===== config.mk =====
export PLATFORM = asap7
export DESIGN_NAME = mm_bram_port
export DESIGN_NICKNAME = d
export VERILOG_FILES = /design/src/rtl/mm_pkg.sv /design/src/rtl/mm_skid_fifo.sv /design/src/rtl/mm_bram_port.sv
export SDC_FILE = /design/constraint.sdc
export NUM_CORES = 1
export LEC_CHECK = 0
export ABC_AREA = 1
export BUFFER_PORTS_ARGS = -buffer_cell BUFx4_ASAP7_75t_R
export CORE_ASPECT_RATIO = 1.75
export CORE_MARGIN = 1
export CORE_UTILIZATION = 55
export CORNER = TC
export CTS_BUF_LIST = BUFx4_ASAP7_75t_R BUFx8_ASAP7_75t_R
export DETAILED_ROUTE_END_ITERATION = 8
export PLACE_DENSITY = 0.87
export SLEW_MARGIN = 20
export SYNTH_ARGS = -nofsm -noshare
export SYNTH_HDL_FRONTEND = slang
export SYNTH_SLANG_ARGS = --single-unit

===== constraint.sdc =====
# times in ps, capacitances in fF
create_clock -name clock_i -period 906 [get_ports clock_i]
set_input_delay 135.9 -clock clock_i [delete_from_list [all_inputs] [get_ports clock_i]]
set_output_delay 135.9 -clock clock_i [all_outputs]
set_load 5 [all_outputs]

===== src/rtl/mm_pkg.sv =====
// Shared types and helpers for the Montgomery multiplier BRAM port.
package mm_pkg;

    typedef enum logic [1:0] {
        IDLE  = 2'd0,
        LOAD  = 2'd1,
        STORE = 2'd2,
        DONE  = 2'd3
    } state_t;

    localparam logic MODE_LOAD  = 1'b0;
    localparam logic MODE_STORE = 1'b1;

    // Word index to byte address shift for a BRAM of the given data width.
    function automatic int byte_shift(input int bram_width);
        return $clog2(bram_width / 8);
    endfunction

endpackage


===== src/rtl/mm_skid_fifo.sv =====
// Small register-array FIFO absorbing in-flight BRAM reads; occupancy feeds the read-credit check.
module mm_skid_fifo #(
    parameter int WIDTH = 17,
    parameter int DEPTH = 3,
    localparam int OCC_W = $clog2(DEPTH + 1)
) (
    input  logic             clock_i,
    input  logic             reset_i,
    input  logic             push,
    input  logic [WIDTH-1:0] push_data,
    input  logic             pop,
    output logic [WIDTH-1:0] head,
    output logic             empty,
    output logic [OCC_W-1:0] occupancy
);

    localparam int PTR_W = (DEPTH > 1) ? $clog2(DEPTH) : 1;

    logic [WIDTH-1:0] mem [DEPTH];
    logic [PTR_W-1:0] wr_ptr;
    logic [PTR_W-1:0] rd_ptr;
    logic [OCC_W-1:0] occ;

    function automatic logic [PTR_W-1:0] bump(input logic [PTR_W-1:0] p);
        return (p == PTR_W'(DEPTH - 1)) ? '0 : p + PTR_W'(1);
    endfunction

    // NOTE: the storage array has no reset; only pointers and occupancy define what is valid.
    always_ff @(posedge clock_i) begin
        if (push) begin
            mem[wr_ptr] <= push_data;
        end
    end

    always_ff @(posedge clock_i) begin
        if (!reset_i) begin
            wr_ptr <= '0;
            rd_ptr <= '0;
            occ    <= '0;
        end else begin
            if (push) wr_ptr <= bump(wr_ptr);
            if (pop)  rd_ptr <= bump(rd_ptr);
            case ({push, pop})
                2'b10:   occ <= occ + OCC_W'(1);
                2'b01:   occ <= occ - OCC_W'(1);
                default: occ <= occ;
            endcase
        end
    end

    assign head      = mem[rd_ptr];
    assign empty     = (occ == '0);
    assign occupancy = occ;

endmodule


===== src/rtl/mm_bram_port.sv =====
// BRAM master port moving limb runs between a BRAM controller and the multiplier streams.
// Optional overflow check on loaded words is built when MM_BRAM_PORT_OVF_CHECK_EN is defined.
module mm_bram_port
    import mm_pkg::*;
#(
    parameter int WORD_WIDTH   = 17,
    parameter int BRAM_WIDTH   = 32,
    parameter int ADDR_WIDTH   = 32,
    parameter int READ_LATENCY = 1,
    parameter int MAX_LIMBS    = 64,
    localparam int CNT_W       = $clog2(MAX_LIMBS + 1)
) (
    input  logic                    clock_i,
    input  logic                    reset_i,
    input  logic                    start_i,
    input  logic                    mode_i,
    input  logic [ADDR_WIDTH-1:0]   base_i,
    input  logic [CNT_W-1:0]        count_i,
    output logic [WORD_WIDTH-1:0]   limb_o,
    output logic                    limb_valid_o,
    input  logic                    limb_ready_i,
    input  logic [WORD_WIDTH-1:0]   limb_i,
    input  logic                    limb_valid_i,
    output logic                    limb_ready_o,
    input  logic [BRAM_WIDTH-1:0]   BRAM_dout_i,
    output logic [BRAM_WIDTH-1:0]   BRAM_din_o,
    output logic [BRAM_WIDTH/8-1:0] BRAM_we_o,
    output logic [ADDR_WIDTH-1:0]   BRAM_addr_o,
    output logic                    BRAM_en_o,
    output logic                    BRAM_clock_o,
    output logic                    BRAM_reset_o,
    output logic                    busy_o,
    output logic                    done_o,
    output logic                    error_o
);

    localparam int DEPTH = READ_LATENCY + 2;
    localparam int OCC_W = $clog2(DEPTH + 1);
    localparam int SHIFT = byte_shift(BRAM_WIDTH);

    state_t                  state;
    state_t                  state_nxt;
    logic [ADDR_WIDTH-1:0]   base_q;
    logic [CNT_W-1:0]        count_q;
    logic [CNT_W-1:0]        index_q;
    logic [CNT_W-1:0]        served_q;
    logic [READ_LATENCY-1:0] vld_q;
    logic                    wr_en_q;
    logic [ADDR_WIDTH-1:0]   wr_addr_q;
    logic [BRAM_WIDTH-1:0]   wr_din_q;

    logic [ADDR_WIDTH-1:0]   addr_cur;
    logic [OCC_W-1:0]        out_cnt;
    logic [OCC_W-1:0]        occ;
    logic [OCC_W:0]          credit_used;
    logic                    rd_en;
    logic                    push;
    logic                    pop;
    logic                    st_hs;
    logic                    fifo_empty;
    logic [WORD_WIDTH-1:0]   fifo_head;

    assign addr_cur = (base_q + ADDR_WIDTH'(index_q)) << SHIFT;
    assign push     = vld_q[READ_LATENCY-1];
    assign pop      = (state == LOAD) && !fifo_empty && limb_ready_i;
    assign st_hs    = (state == STORE) && limb_valid_i && limb_ready_o;

    // Reads in flight plus buffered limbs must never exceed the FIFO depth.
    always_comb begin
        out_cnt = '0;
        for (int i = 0; i < READ_LATENCY; i++) begin
            out_cnt = out_cnt + OCC_W'(vld_q[i]);
        end
        credit_used = {1'b0, out_cnt} + {1'b0, occ};
        rd_en = (state == LOAD) && (index_q < count_q) && (credit_used < (OCC_W + 1)'(DEPTH));
    end

    // NOTE: every combinational output gets a default first so no path can infer a latch.
    always_comb begin
        state_nxt = state;
        case (state)
            IDLE: begin
                if (start_i) begin
                    if (count_i == '0)            state_nxt = DONE;
                    else if (mode_i == MODE_STORE) state_nxt = STORE;
                    else                           state_nxt = LOAD;
                end
            end
            LOAD:    if (pop && (served_q == count_q - CNT_W'(1))) state_nxt = DONE;
            STORE:   if (wr_en_q && (index_q == count_q))          state_nxt = DONE;
            DONE:    state_nxt = IDLE;
            default: state_nxt = IDLE;
        endcase
    end

    // NOTE: sequential state uses non-blocking assignments so every register samples pre-edge values.
    always_ff @(posedge clock_i) begin
        if (!reset_i) begin
            state     <= IDLE;
            base_q    <= '0;
            count_q   <= '0;
            index_q   <= '0;
            served_q  <= '0;
            vld_q     <= '0;
            wr_en_q   <= 1'b0;
            wr_addr_q <= '0;
            wr_din_q  <= '0;
        end else begin
            state <= state_nxt;
            if ((state == IDLE) && start_i) begin
                base_q   <= base_i;
                count_q  <= count_i;
                index_q  <= '0;
                served_q <= '0;
            end else begin
                if (rd_en || st_hs) index_q  <= index_q + CNT_W'(1);
                if (pop)            served_q <= served_q + CNT_W'(1);
            end
            vld_q[0] <= rd_en;
            for (int i = 1; i < READ_LATENCY; i++) begin
                vld_q[i] <= vld_q[i-1];
            end
            wr_en_q <= st_hs;
            if (st_hs) begin
                wr_addr_q <= addr_cur;
                wr_din_q  <= BRAM_WIDTH'(limb_i);
            end
        end
    end

    mm_skid_fifo #(
        .WIDTH (WORD_WIDTH),
        .DEPTH (DEPTH)
    ) u_fifo (
        .clock_i   (clock_i),
        .reset_i   (reset_i),
        .push      (push),
        .push_data (BRAM_dout_i[WORD_WIDTH-1:0]),
        .pop       (pop),
        .head      (fifo_head),
        .empty     (fifo_empty),
        .occupancy (occ)
    );

`ifdef MM_BRAM_PORT_OVF_CHECK_EN
    localparam logic [BRAM_WIDTH-1:0] HI_MASK = {BRAM_WIDTH{1'b1}} << WORD_WIDTH;
    logic error_q;

    always_ff @(posedge clock_i) begin
        if (!reset_i)                                         error_q <= 1'b0;
        else if (push && ((BRAM_dout_i & HI_MASK) != '0))     error_q <= 1'b1;
    end

    assign error_o = error_q;
`else
    logic unused_dout_hi;
    assign unused_dout_hi = ^BRAM_dout_i;
    assign error_o        = 1'b0;
`endif

    assign limb_valid_o = !fifo_empty;
    assign limb_o       = fifo_empty ? '0 : fifo_head;
    assign limb_ready_o = (state == STORE) && (index_q < count_q);
    assign BRAM_en_o    = rd_en || wr_en_q;
    assign BRAM_we_o    = wr_en_q ? '1 : '0;
    assign BRAM_din_o   = wr_en_q ? wr_din_q : '0;
    assign BRAM_addr_o  = rd_en ? addr_cur : (wr_en_q ? wr_addr_q : '0);
    assign BRAM_clock_o = clock_i;
    assign BRAM_reset_o = ~reset_i;
    assign busy_o       = (state != IDLE);
    assign done_o       = (state == DONE);

endmodule

* Word level (Yosys, flattened, before mapping)
Memories as Yosys holds them, arrays and structs flattened. A register that Yosys moved wholly into a read port is not among the register bits.
Cells that the tools add are included.
Widths: inputs -> output; s select.
** Storage, ports and cells
- Flip-flop bits (word level) :: 108
- Bits in writable memories :: 51
- Bits of input ports :: 94
- Output and inout bits :: 93
- Memories :: 1
** Cells by class
- Add/sub/neg operators :: 9
- $lt $le $gt $ge :: 2
- Equality and inequality tests :: 12
- Mux-type cells :: 18
- Bitwise logic cells :: 1
- Reduce and logical (&&, ||, !) cells :: 20
** Memory list
- u_fifo.mem :: depth 3, bits a word 17, rd ports 1, clocked after memory_dff 1, write ports 1, RTL line mm_skid_fifo.sv:19 : logic [WIDTH-1:0] mem [DEPTH];
** Operators with widths (count)
- $mux 32 :: 2
- $mux 17 :: 2
- $add 30x7->30 :: 1
- $mux 2 :: 9
- $add 7x1->7 const B :: 2
- $eq 7x7->1 :: 2
- $eq 2x2->1 const B :: 5
- $logic_and 1x1->1 :: 10
- $pmux 2 s4 :: 1
- $logic_not 7->1 :: 1
- $lt 7x7->1 :: 1
- $sub 7x1->7 const B :: 1
- $add 2x1->2 const B :: 3
- $eq 2x1->1 const B :: 2
- $logic_not 2->1 :: 2
- $mux 4 :: 1
- $ne 2x2->1 const B :: 2
- $pmux 2 s2 :: 1
- $reduce_bool 2->1 :: 2
- $add 1x2->3 :: 1
- $lt 3x2->1 const B :: 1
- $reduce_and 3->1 :: 1
- $logic_or 1x1->1 :: 2
- $mux 1 :: 2
- 5 further kinds :: 5

* Longest topological paths before layout
Gate-level depths: netlist of run 1.
- Depth in word-level cells :: 7
- Mapped depth :: 13
- Depth with buffers taken out :: 12

* By module
Synthesis of run 1 repeated with hierarchy kept, for this count alone.
** Unflattened totals
- Cells, all modules :: 1175
- Area total of the unflattened synthesis :: 142.505 µm²
** Modules (own cells, without submodules)
- mm_bram_port :: times used 1, cells an instance 860, area an instance 102.016 µm², seq. area each 29.743 µm²
- mm_skid_fifo :: times used 1, cells an instance 315, area an instance 40.489 µm², seq. area each 17.204 µm²

==> key figures, run 1 <==
STA
  • Slew Limit Fails: 0
  • Relative slew slack: ~26%
  • Setup TNS: 0 ps
  • Worst Hold Slack: 53.53 ps
  • RSZ-0062 raised after global routing: no
  • Final Hold Fails: 0
  • Highest Clock Rate: roughly 1400 MHz
  • Final worst slack: slightly above 200 ps
  • Final min period: 703.1 ps
  • Fin crit share: between 70% and 80%
  • Actual slew at the worst max-slew pin: about 240 ps
  • Final Skew: roughly 5.5 ps
  • Setup-failing EPs final: 0

Place
  • Worst slack at placement: 289.8 ps
  • Dpl hpwl: 1992 um
  • Port-buffer cells: about 150
  • GP Congestion: 0.5459
  • Cells after DPL: ~1.3k
  • Dpl cell area: around 150 sq um

Floorplanning
  • Full die area: 312.7 sq um
  • Core Rows: 76
  • Core ar.: about 240 sq um
  • Initial Util: between 50% and 60%
  • Die X: roughly 14 um
  • IO Pins: about 190
  • Die height: between 20 and 25 um

Drt
  • Routed length on M3: approximately 1400 um
  • First-pass detailed-route iteration total: 3
  • Post-Route WL: 2562 um
  • Via Count: 9021
  • DR WL/cell: between 1.5 and 2 um
  • M4 WL: 195 um
  • DRC: 0
  • Iteration-0 DRC Markers: ~170
  • Post-DRT Antenna Nets: 0
  • M2 WL: just under 900 um
  • Drt via density: approximately 6.6

Yosys
  • Largest area contributor in the netlist: DFFHQNx1
  • Area share of the largest cell type after synthesis: 35.02%
  • Mean Syn Cell Area: between 0.1 and 0.15 sq um
  • Synth cell count leaders: DFFHQNx1 (161), NAND2x1 (124), NOR2x1 (123)
  • Gate Count Post-Synth: 1074
  • Simple-gate area share of the yosys netlist: 23.49%
  • XOR/XNOR Fraction of Synth Area: under 10%
  • Adder-cell share of the synthesized area: less than 1%
  • Synth Flop Type: DFFHQNx1
  • Count leader, synth: DFFHQNx1
  • Area of the mapped netlist: roughly 130 sq um
  • Synth unique cells: 39
  • Async set-reset flop share out of synthesis: 0%
  • Area contributors post-synth: DFFHQNx1 (35%), NAND2x1 (8.1%), NOR2x1 (8.0%)
  • Synth Register Bits: 161
  • Main combinational cell family by area after synthesis: compound AO/OA/AOI/OAI gates
  • Compound-Gate Fraction of Synth Area: between 20 and 30%
  • Register area share after synthesis: between 30% and 40%
  • Yosys warns: 1

Setup path
  • Worst path cell trace: BUFx4, BUFx8, BUFx4
  • CP Launch Point: clock_i
  • Setup crit end kind: output port
  • Worst path max stage delay: about 39 ps
  • R2r setup slk: between 400 and 500 ps
  • Worst reg-to-reg path cell count: 11
  • Data arrival, critical path: 567 ps
  • Top Family by Delay on Critical Path: buffers and inverters
  • Slowest cell on crit path: BUFx4
  • Crit Reg-Reg Endpoint: wr_din_q[14]
  • Stages on the worst setup path: 3
  • Most used cell, CP: BUFx4
  • Worst Setup Path Type: clock port to output port
  • Worst r2r src: index_q[4]
  • Data required time of the worst path: around 770 ps
  • Crit-path max FO: 16
  • CP bufs+invs: 3
  • Critical Path Source Type: clock port
  • Worst setup path endpoint: BRAM_clock_o

Clocking
  • Worst-path clk slew: roughly 17 ps
  • Post-CTS Setup Repair Bufs: 0
  • CTS max path bufs: 2
  • H-Tree Depth: 4
  • CTS tree: done
  • Hold_buf cts: 0
  • Worst-Skew Late Latency: 82 ps
  • Post-cts sizing count: 0
  • CTS root buffer: BUFx4
  • Number of CTS-inserted buffers: 17

Layout
  • Nets@finish: approximately 1.3k
  • Final core occ: between 60% and 70%
  • Final Instance Area: between 150 and 200 sq um
  • Share of layout cells above drive strength 1: between 30% and 40%
  • Area delta synth->final: 14.08%
  • Diode count: 0
  • Fin cells: between 1k and 1.5k
  • Fill count: ~1.2k

Worst hold path
  • Worst Hold Class: flop to flop

Power and ir drop
  • Total power: ~0.89 mW
  • Power density over the cells: approximately 5800 mW/mm^2
  • IR drop worst, VDD: approximately 1500 uV
  • Leakage: 142.6 nW

Job
  • Number of max-cap violations: 0

Global routing
  • Vias in the first global route: slightly below 9k
  • Grt ovf: 0
  • First-pass GRT wire length: about 4200 um
  • GRT Total Usage: between 10% and 20%
  • Largest net degree at the start of global routing: 48

Status
  • Status: finished clean
==> logic make-up after synthesis <==
family / count (synthesis)
AOI/OAI and AO/OA: 339
xor gates and xnor gates: 38
adders and majority gates: 3
buffers and inverters: 199
DFF: 161
other: 1
and+or+nand+nor: 333
==> area by class of cell <==
cell class | instances | area [sq um] | share of cell area, %
multi-input cells | 713 | 74.45 | 48.67
well taps | 152 | 4.432 | 2.898
repair buffers | 164 | 16.77 | 10.96
clock inverters | 10 | 0.7290 | 0.4766
flip-flops and latches | 161 | 46.95 | 30.69
tie cells | 18 | 0.7873 | 0.5147
clock buffers | 22 | 3.558 | 2.326
inverters | 117 | 5.293 | 3.460
==> worst register-to-register path: cells and delay by family, from the launching register on <==
| kind | cells | stage delay, ps |
|---|---|---|
| compound gates | 4 | 88 |
| simple gates | 5 | 164 |
| buf+inv | 2 | 127 |
| flops | 1 | 82 |
==> sequential cells by signal (all words and copies together), names as in the netlist, named ones only <==
name / flops
served_q: 7
wr_en_q: 1
u_fifo.rd_ptr: 2
base_q: 30
count_q: 7
wr_addr_q: 30
state: 2
wr_din_q: 17
u_fifo.occupancy: 2
push: 1
index_q: 7
u_fifo.mem: 51
u_fifo.wr_ptr: 2
==> cell usage in the layout (no fill, tap or decap), types with 25 or more instances in the layout <==
cell and n:
AO21x1 82, AOI21x1 58, BUFx4 154, DFFHQNx1 161, INVx1 108, NAND2x1 124
NOR2x1 123, OA211x2 25, OA21x2 88, OAI21x1 66, XOR2x2 28
==> power breakdown <==
group          internal (mW)  switching, mW  total, mW
Clock                 0.0786         0.0797      0.158
Combinational          0.166          0.202      0.368
Sequential             0.314         0.0504      0.365
==> worst min path at each step <==
stage,start,endpoint,depth (start not counted)
2_1_floorplan,wr_addr_q[2],wr_addr_q[2],1
3_3_place_gp,wr_addr_q[8],wr_addr_q[8],1
3_5_place_dp,wr_addr_q[5],wr_addr_q[5],1
4_1_cts,wr_addr_q[5],wr_addr_q[5],1
5_1_grt,wr_din_q[7],wr_din_q[7],1
6_report,wr_addr_q[5],wr_addr_q[5],1
==> layer usage <==
| layer | global-route usage, % | vias to the layer above | part of all wire [%] |
|---|---|---|---|
| M1 | - | 3690 | - |
| M4 | 2.899 | 114 | 7.6 |
| M5 | 3.983 | 0 | 4.7 |
| M6 | 0 | 0 | 0 |
| M2 | 20.17 | 4785 | 34 |
| M3 | 22.98 | 432 | 54 |
| M7 | 0 | - | 0 |
Power figures use the tool's default switching activity.
==> run 2: changes to the inputs <==
Settings changed: CORE_UTILIZATION 55 to 53.
Clock period 906 ps to 596 ps, I/O delays scaled along.
==> run 2 against run 1 <==
Final cell count shrank 0.22%. Clock-buffer cell count grew 2. Register-to-register slack lost 270 ps. Largest power group unchanged. Non-clock buffer count shrank 2. Cell area shrank 0.19%.
==> key figures, run 2 (synthesis results as in run 1) <==
Global routing
  • M2 Resource Use GR: between 10% and 20%
  • Most used routing layer: M3
  • Routing usage on M3: between 20 and 25%
  • Grt ovf: 0
  • Vias in the first global route: ~9k
  • Grt M4 use: roughly 3.4%
  • Largest net degree at the start of global routing: 51
  • First-pass GRT wire length: 4182 um
  • GRT Total Usage: roughly a tenth

Layout
  • Most frequent cells in the layout: DFFHQNx1 (161), BUFx4 (154), NAND2x1 (124), NOR2x1 (123), INVx1 (108)
  • Share of layout cells above drive strength 1: between 30% and 40%
  • Nets@finish: 1286
  • Area delta synth->final: 13.86%
  • Final core occ: around three fifths
  • Final Instance Area: ~150 sq um
  • Fin cells: 1354
  • Top reg by flops: u_fifo.mem
  • Multi-input logic area: between 70 and 80 sq um
  • Top flop regs: u_fifo.mem (51), base_q (30), wr_addr_q (30)
  • Commonest non-fill, non-tap cell in the layout: DFFHQNx1
  • Fill count: around 1.3k
  • Diode count: 0
  • Max FFs per register: 51
  • Sequential cell area: roughly 47 sq um

Floorplanning
  • Full die area: roughly 320 sq um
  • Core Rows: 77
  • Die X: between 10 and 15 um
  • Initial Util: about 54%
  • Core ar.: between 200 and 250 sq um
  • IO Pins: ~190
  • Die height: roughly 23 um

Worst hold path
  • Worst Hold Class: primary input to flop

Place
  • Worst slack at placement: ~110 ps
  • Dpl cell area: 148.5 sq um
  • GP Congestion: 0.5555
  • Dpl hpwl: about 2000 um
  • Cells after DPL: between 1k and 1.5k
  • Port-buffer cells: approximately 150

Clocking
  • Hold_buf cts: 0
  • CTS tree: done
  • Number of CTS-inserted buffers: 17
  • CTS max path bufs: 2
  • H-Tree Depth: 4
  • Worst-path clk slew: 18 ps
  • CTS root buffer: BUFx4
  • Worst-Skew Late Latency: between 80 and 90 ps

Setup path
  • Data arrival, critical path: approximately 470 ps
  • Setup crit end kind: output port
  • Data required time of the worst path: about 510 ps
  • Crit-path max FO: 16
  • Worst Setup Path Type: flop to output port
  • Critical Path Source Type: flop

Drt
  • Post-Route WL: 2565 um
  • DRC: 0
  • DR WL/cell: 1.894 um
  • First-pass detailed-route iteration total: 3
  • Iteration-0 DRC Markers: 162
  • Drt via density: around 6.6
  • Via Count: 8917
  • Post-DRT Antenna Nets: 0

STA
  • Final Hold Fails: 0
  • Fin crit share: 93.71%
  • Setup TNS: 0 ps
  • Slew Limit Fails: 0
  • Final Skew: 5.372 ps
  • Highest Clock Rate: around 1800 MHz
  • Setup-failing EPs final: 0
  • Final worst slack: 37.49 ps
  • Actual slew at the worst max-slew pin: between 200 and 250 ps
  • Relative slew slack: 29.22%
  • Final min period: between 500 and 600 ps
  • RSZ-0062 raised after global routing: no

Power and ir drop
  • IR drop worst, VDD: between 2000 and 2500 uV
  • Leakage: ~140 nW
  • Internal Power: ~0.86 mW
  • Sequential Power Share: 41.0%
  • Switching Fraction: between 30% and 40%
  • Combinational power share: 41.1%
  • Sw power: 0.4967 mW
  • Power density over the cells: 8859 mW/mm^2
  • Clock power frac: roughly 18%

Job
  • Number of max-cap violations: 0

Status
  • Status: finished clean
==> run 2: cell types whose count changed in the layout (fill, tap and decap cells not counted) <==
cell	change
INVx2	-3
BUFx3	+1
BUFx8	+2
INVx4	-2
BUFx6f	-3
==> run 2: path summary, 6_finish.rpt <==
kind / startpoint / endpoint / slack [ps] / cells past startpoint
setup / recovery: index_q[4] / BRAM_addr_o[16] / 37 / 11
hold / removal: limb_i[4] / wr_din_q[4] / 36 / 3
setup reg to reg: count_q[5] / wr_din_q[0] / 154 / 10
hold reg to reg: wr_addr_q[2] / wr_addr_q[2] / 53 / 1
==> run 2: power by group through the flow <==
stage	Combinational, mW	Sequential [mW]	Clock, mW
after global placement	0.550	0.565	0.00722
final	0.556	0.555	0.242
after floorplan	0.490	0.555	0.00593
after global routing	0.582	0.560	0.255
after CTS	0.558	0.555	0.245
after detailed placement	0.556	0.567	0.00722
==> run 2: area by class of cell <==
class	instances	area share, %
clock buffer	24	2.559
clock inverter	5	0.2388
inverter	117	3.476
multi-input combinational	713	48.76
sequential	161	30.75
tap	154	2.941
tie	18	0.5157
timing repair buffer	162	10.75
==> run 2: metal layers <==
layer | wire length, um | up-vias
M5 | 101 | 0
M6 | 0 | 0
M7 | 0 | -
M4 | 222 | 103
M3 | 1389 | 400
M2 | 851 | 4729
M1 | - | 3685
==> run 2: through the flow <==
step | hold slack (ps) | power, mW
after global placement | 52.65 | 1.122
after detailed placement | 53.24 | 1.130
final | 36.32 | 1.353
after global routing | 28.76 | 1.398
after CTS | 32.12 | 1.358
after floorplan | 51.32 | 1.051
==> run 2: repair_timing <==
action | CTS | global route
resized for setup | 0 | 1
setup buffers | 0 | 0
endpoints found under the setup margin | 0 | 1
==> run 2: worst max-delay path, stage by stage (launching register included) <==
cell,delay [ps]
DFFHQNx1,85
INVx3,25
NAND2x2,20
OAI21x1,14
AND2x2,22
OAI22x1,34
NAND3x2,21
NAND2x2,42
INVx3,41
NAND2x1,24
OAI21x1,16
BUFx4,36
==> run 3: changes to the inputs <==
Settings changed: ABC_AREA 1 to unset, CAP_MARGIN set to 20, CORE_UTILIZATION 53 to 52.
==> run 3 against run 2 <==
Fmax shrank 3.0%. Clock skew shrank 0.72 ps. Hold slack gained 2.2 ps. Clock power shrank 9.1%. Critical path type unchanged. Worst setup slack lost 17 ps. Area after synthesis shrank 6.2%. Critical path depth shrank 2. Non-clock buffer count grew 2.
==> key figures, run 3 <==
Yosys
  • Gate Count Post-Synth: a little under 1k
  • Area of the mapped netlist: about 130 sq um
  • Area share of the largest cell type after synthesis: ~37%
  • Register area share after synthesis: 37.33%
  • Largest area contributor in the netlist: DFFHQNx1
  • Synth Flop Type: DFFHQNx1
  • Mean Syn Cell Area: ~0.13 sq um
  • Count leader, synth: DFFHQNx1
  • Area contributors post-synth: DFFHQNx1 (37%), OA211x2 (8.0%), NOR2x1 (7.4%)
  • Synth cell count leaders: DFFHQNx1 (161), NOR2x1 (107), OA211x2 (86)
  • Async set-reset flop share out of synthesis: 0%
  • Synth unique cells: 35
  • Synth Register Bits: between 150 and 200
  • Yosys warns: 1

Layout
  • Diode count: 0
  • Share of layout cells above drive strength 1: around two fifths
  • Top reg by flops: u_fifo.mem
  • Nets@finish: between 1k and 1.5k
  • Fill count: between 1k and 1.5k
  • Multi-input logic area: 68.34 sq um
  • Commonest non-fill, non-tap cell in the layout: DFFHQNx1
  • Max FFs per register: ~50
  • Area delta synth->final: 14.32%
  • Most frequent cells in the layout: DFFHQNx1 (160), BUFx4 (154), NOR2x1 (106), OA211x2 (86), AO21x1 (85)
  • Sequential cell area: 46.96 sq um
  • Top flop regs: u_fifo.mem (51), base_q (30), wr_addr_q (30)

Clocking
  • Worst-Skew Late Latency: about 80 ps
  • H-Tree Depth: 4
  • Worst-path clk slew: 17 ps
  • Number of CTS-inserted buffers: 17
  • CTS max path bufs: 2
  • CTS tree: done
  • Post-CTS Setup Repair Bufs: 0
  • CTS root buffer: BUFx4

Floorplanning
  • Core Rows: 75
  • Die X: ~14 um
  • Initial Util: between 50% and 60%
  • Full die area: roughly 310 sq um
  • Core ar.: 237.3 sq um
  • Die height: 22.57 um
  • IO Pins: roughly 190

Power and ir drop
  • IR drop worst, VDD: about 1800 uV
  • Sequential Power Share: between 40% and 50%
  • Leakage: about 140 nW
  • Internal Power: 0.6457 mW
  • Sw power: about 0.28 mW
  • Clock power frac: 23.9%
  • Switching Fraction: between 30% and 40%
  • Power density over the cells: roughly 6400 mW/mm^2
  • Combinational power share: between 20% and 30%

STA
  • Relative slew slack: between 40% and 50%
  • Final min period: between 500 and 600 ps
  • RSZ-0062 raised after global routing: no
  • Setup-failing EPs final: 0
  • Fin crit share: approximately 97%
  • Setup TNS: 0 ps
  • Actual slew at the worst max-slew pin: roughly 170 ps
  • Highest Clock Rate: 1737 MHz
  • Slew Limit Fails: 0
  • Final Hold Fails: 0
  • Final Skew: between 4 and 5 ps
  • Final worst slack: 20.17 ps

Setup path
  • Worst Setup Path Type: flop to output port
  • Worst r2r src: index_q[3]
  • R2r setup slk: about 150 ps
  • Setup crit end kind: output port
  • Crit Reg-Reg Endpoint: wr_addr_q[7]
  • Crit-path max FO: 45
  • Worst reg-to-reg path cell count: 9
  • CP Launch Point: index_q[3]
  • Data arrival, critical path: between 400 and 500 ps
  • Data required time of the worst path: around 510 ps
  • Critical Path Source Type: flop

Place
  • GP Congestion: around 0.54
  • Port-buffer cells: between 150 and 200
  • Dpl hpwl: 1787 um
  • Worst slack at placement: approximately 93 ps

Drt
  • Drt via density: between 6 and 7
  • DRC: 0
  • Iteration-0 DRC Markers: roughly 170
  • DR WL/cell: 1.947 um
  • Via Count: 8609
  • Post-Route WL: approximately 2400 um
  • Post-DRT Antenna Nets: 0
  • First-pass detailed-route iteration total: 5

Worst hold path
  • Hold path endpoint: u_fifo.mem[2][5]
  • Worst Hold Launch: BRAM_dout_i[5]
  • Worst Hold Class: primary input to flop
  • Hold Crit Depth: 2

Status
  • Status: finished clean

Global routing
  • Vias in the first global route: roughly 8.1k
  • Grt ovf: 0
  • GRT Total Usage: about a tenth
  • Largest net degree at the start of global routing: 55
  • First-pass GRT wire length: 3926 um

Job
  • Number of max-cap violations: 0
[run 3: cell count changes in the layout (fill, tap and decap cells not counted), moves of 17 or more]
cell and change:
AOI21x1 -54, INVx1 -44, NAND2x1 -46, NOR2x1 -17, OA211x2 +61, OA21x2 -27
OAI21x1 -32, OR3x1 +17, XNOR2x2 +19
[run 3: worst max-delay path by stage]
stage	endpoint	slack, ps	depth (start not counted)
after global placement	BRAM_addr_o[19]	93	8
after CTS	BRAM_addr_o[19]	3	8
after detailed placement	BRAM_addr_o[19]	93	8
after floorplan	BRAM_addr_o[14]	165	9
after global routing	BRAM_addr_o[19]	6	8
final	BRAM_addr_o[21]	20	9
[run 3: cell type report]
| cell class | instances | share of cell area [%] |
|---|---|---|
| Tie cell | 18 | 0.5477 |
| Timing Repair Buffer | 164 | 11.62 |
| Multi-Input combinational cell | 662 | 47.54 |
| Tap cell | 150 | 3.043 |
| Inverter | 65 | 1.988 |
| Clock buffer | 20 | 2.231 |
| Clock inverter | 8 | 0.3651 |
| Sequential cell | 161 | 32.67 |
[run 3: logic make-up (layout without fill, tap and decap cells)]
family,Yosys count,in the layout,synth area share (%)
adders and majority gates,5,5,0.5797
other,1,18,0.03478
DFF,161,161,37.33
buffers and inverters,163,257,8.336
and+or+nand+nor,319,319,23.01
AOI/OAI and AO/OA,289,289,24.45
xor gates and xnor gates,49,49,6.249
[run 3: timing repair]
action / in CTS / in global routing
setup endpoints to repair: 0 / 3
resized for setup: 0 / 1
hold buffers: 0 / 0
[run 3: per-layer routing]
| layer | wire length [um] | GRT usage, % | vias up |
|---|---|---|---|
| M2 | 913 | 20.45 | 4591 |
| M5 | 68 | 2.885 | 0 |
| M4 | 207 | 3.489 | 73 |
| M3 | 1241 | 20.12 | 410 |
| M1 | - | - | 3535 |
| M6 | 0 | 0 | 0 |
| M7 | 0 | 0 | - |
[run 3: stage by stage]
step	util [%]	instances	power, mW	cell area [sq um]	hold slack (ps)
final	60.58	1248	0.9235	143.8	38.57
after global routing	60.58	1248	0.9509	143.8	31.68
after CTS	60.56	1248	0.9270	143.7	34.71
after detailed placement	59.03	1221	0.7208	140.1	63.50
after global placement	59.03	1221	0.7181	140.1	62.67
after floorplan	-	1004	0.6726	126.5	60.89
[run 3: power by group through the flow]
stage | clock [mW] | combinational [mW] | sequential [mW]
6_report | 0.220 | 0.272 | 0.431
5_1_grt | 0.232 | 0.285 | 0.434
4_1_cts | 0.223 | 0.273 | 0.431
3_5_place_dp | 0.00722 | 0.271 | 0.442
3_3_place_gp | 0.00722 | 0.269 | 0.442
2_1_floorplan | 0.00593 | 0.231 | 0.436
[run 3: worst max-delay path, stage by stage (launching register included)]
cell and delay, ps:
DFFHQNx1 86, INVx1 24, OA211x2 41, OA22x2 27, MAJx2 45, OR3x1 39, BUFx6f 32, OR3x1 46
NAND2x1 14, BUFx4 30
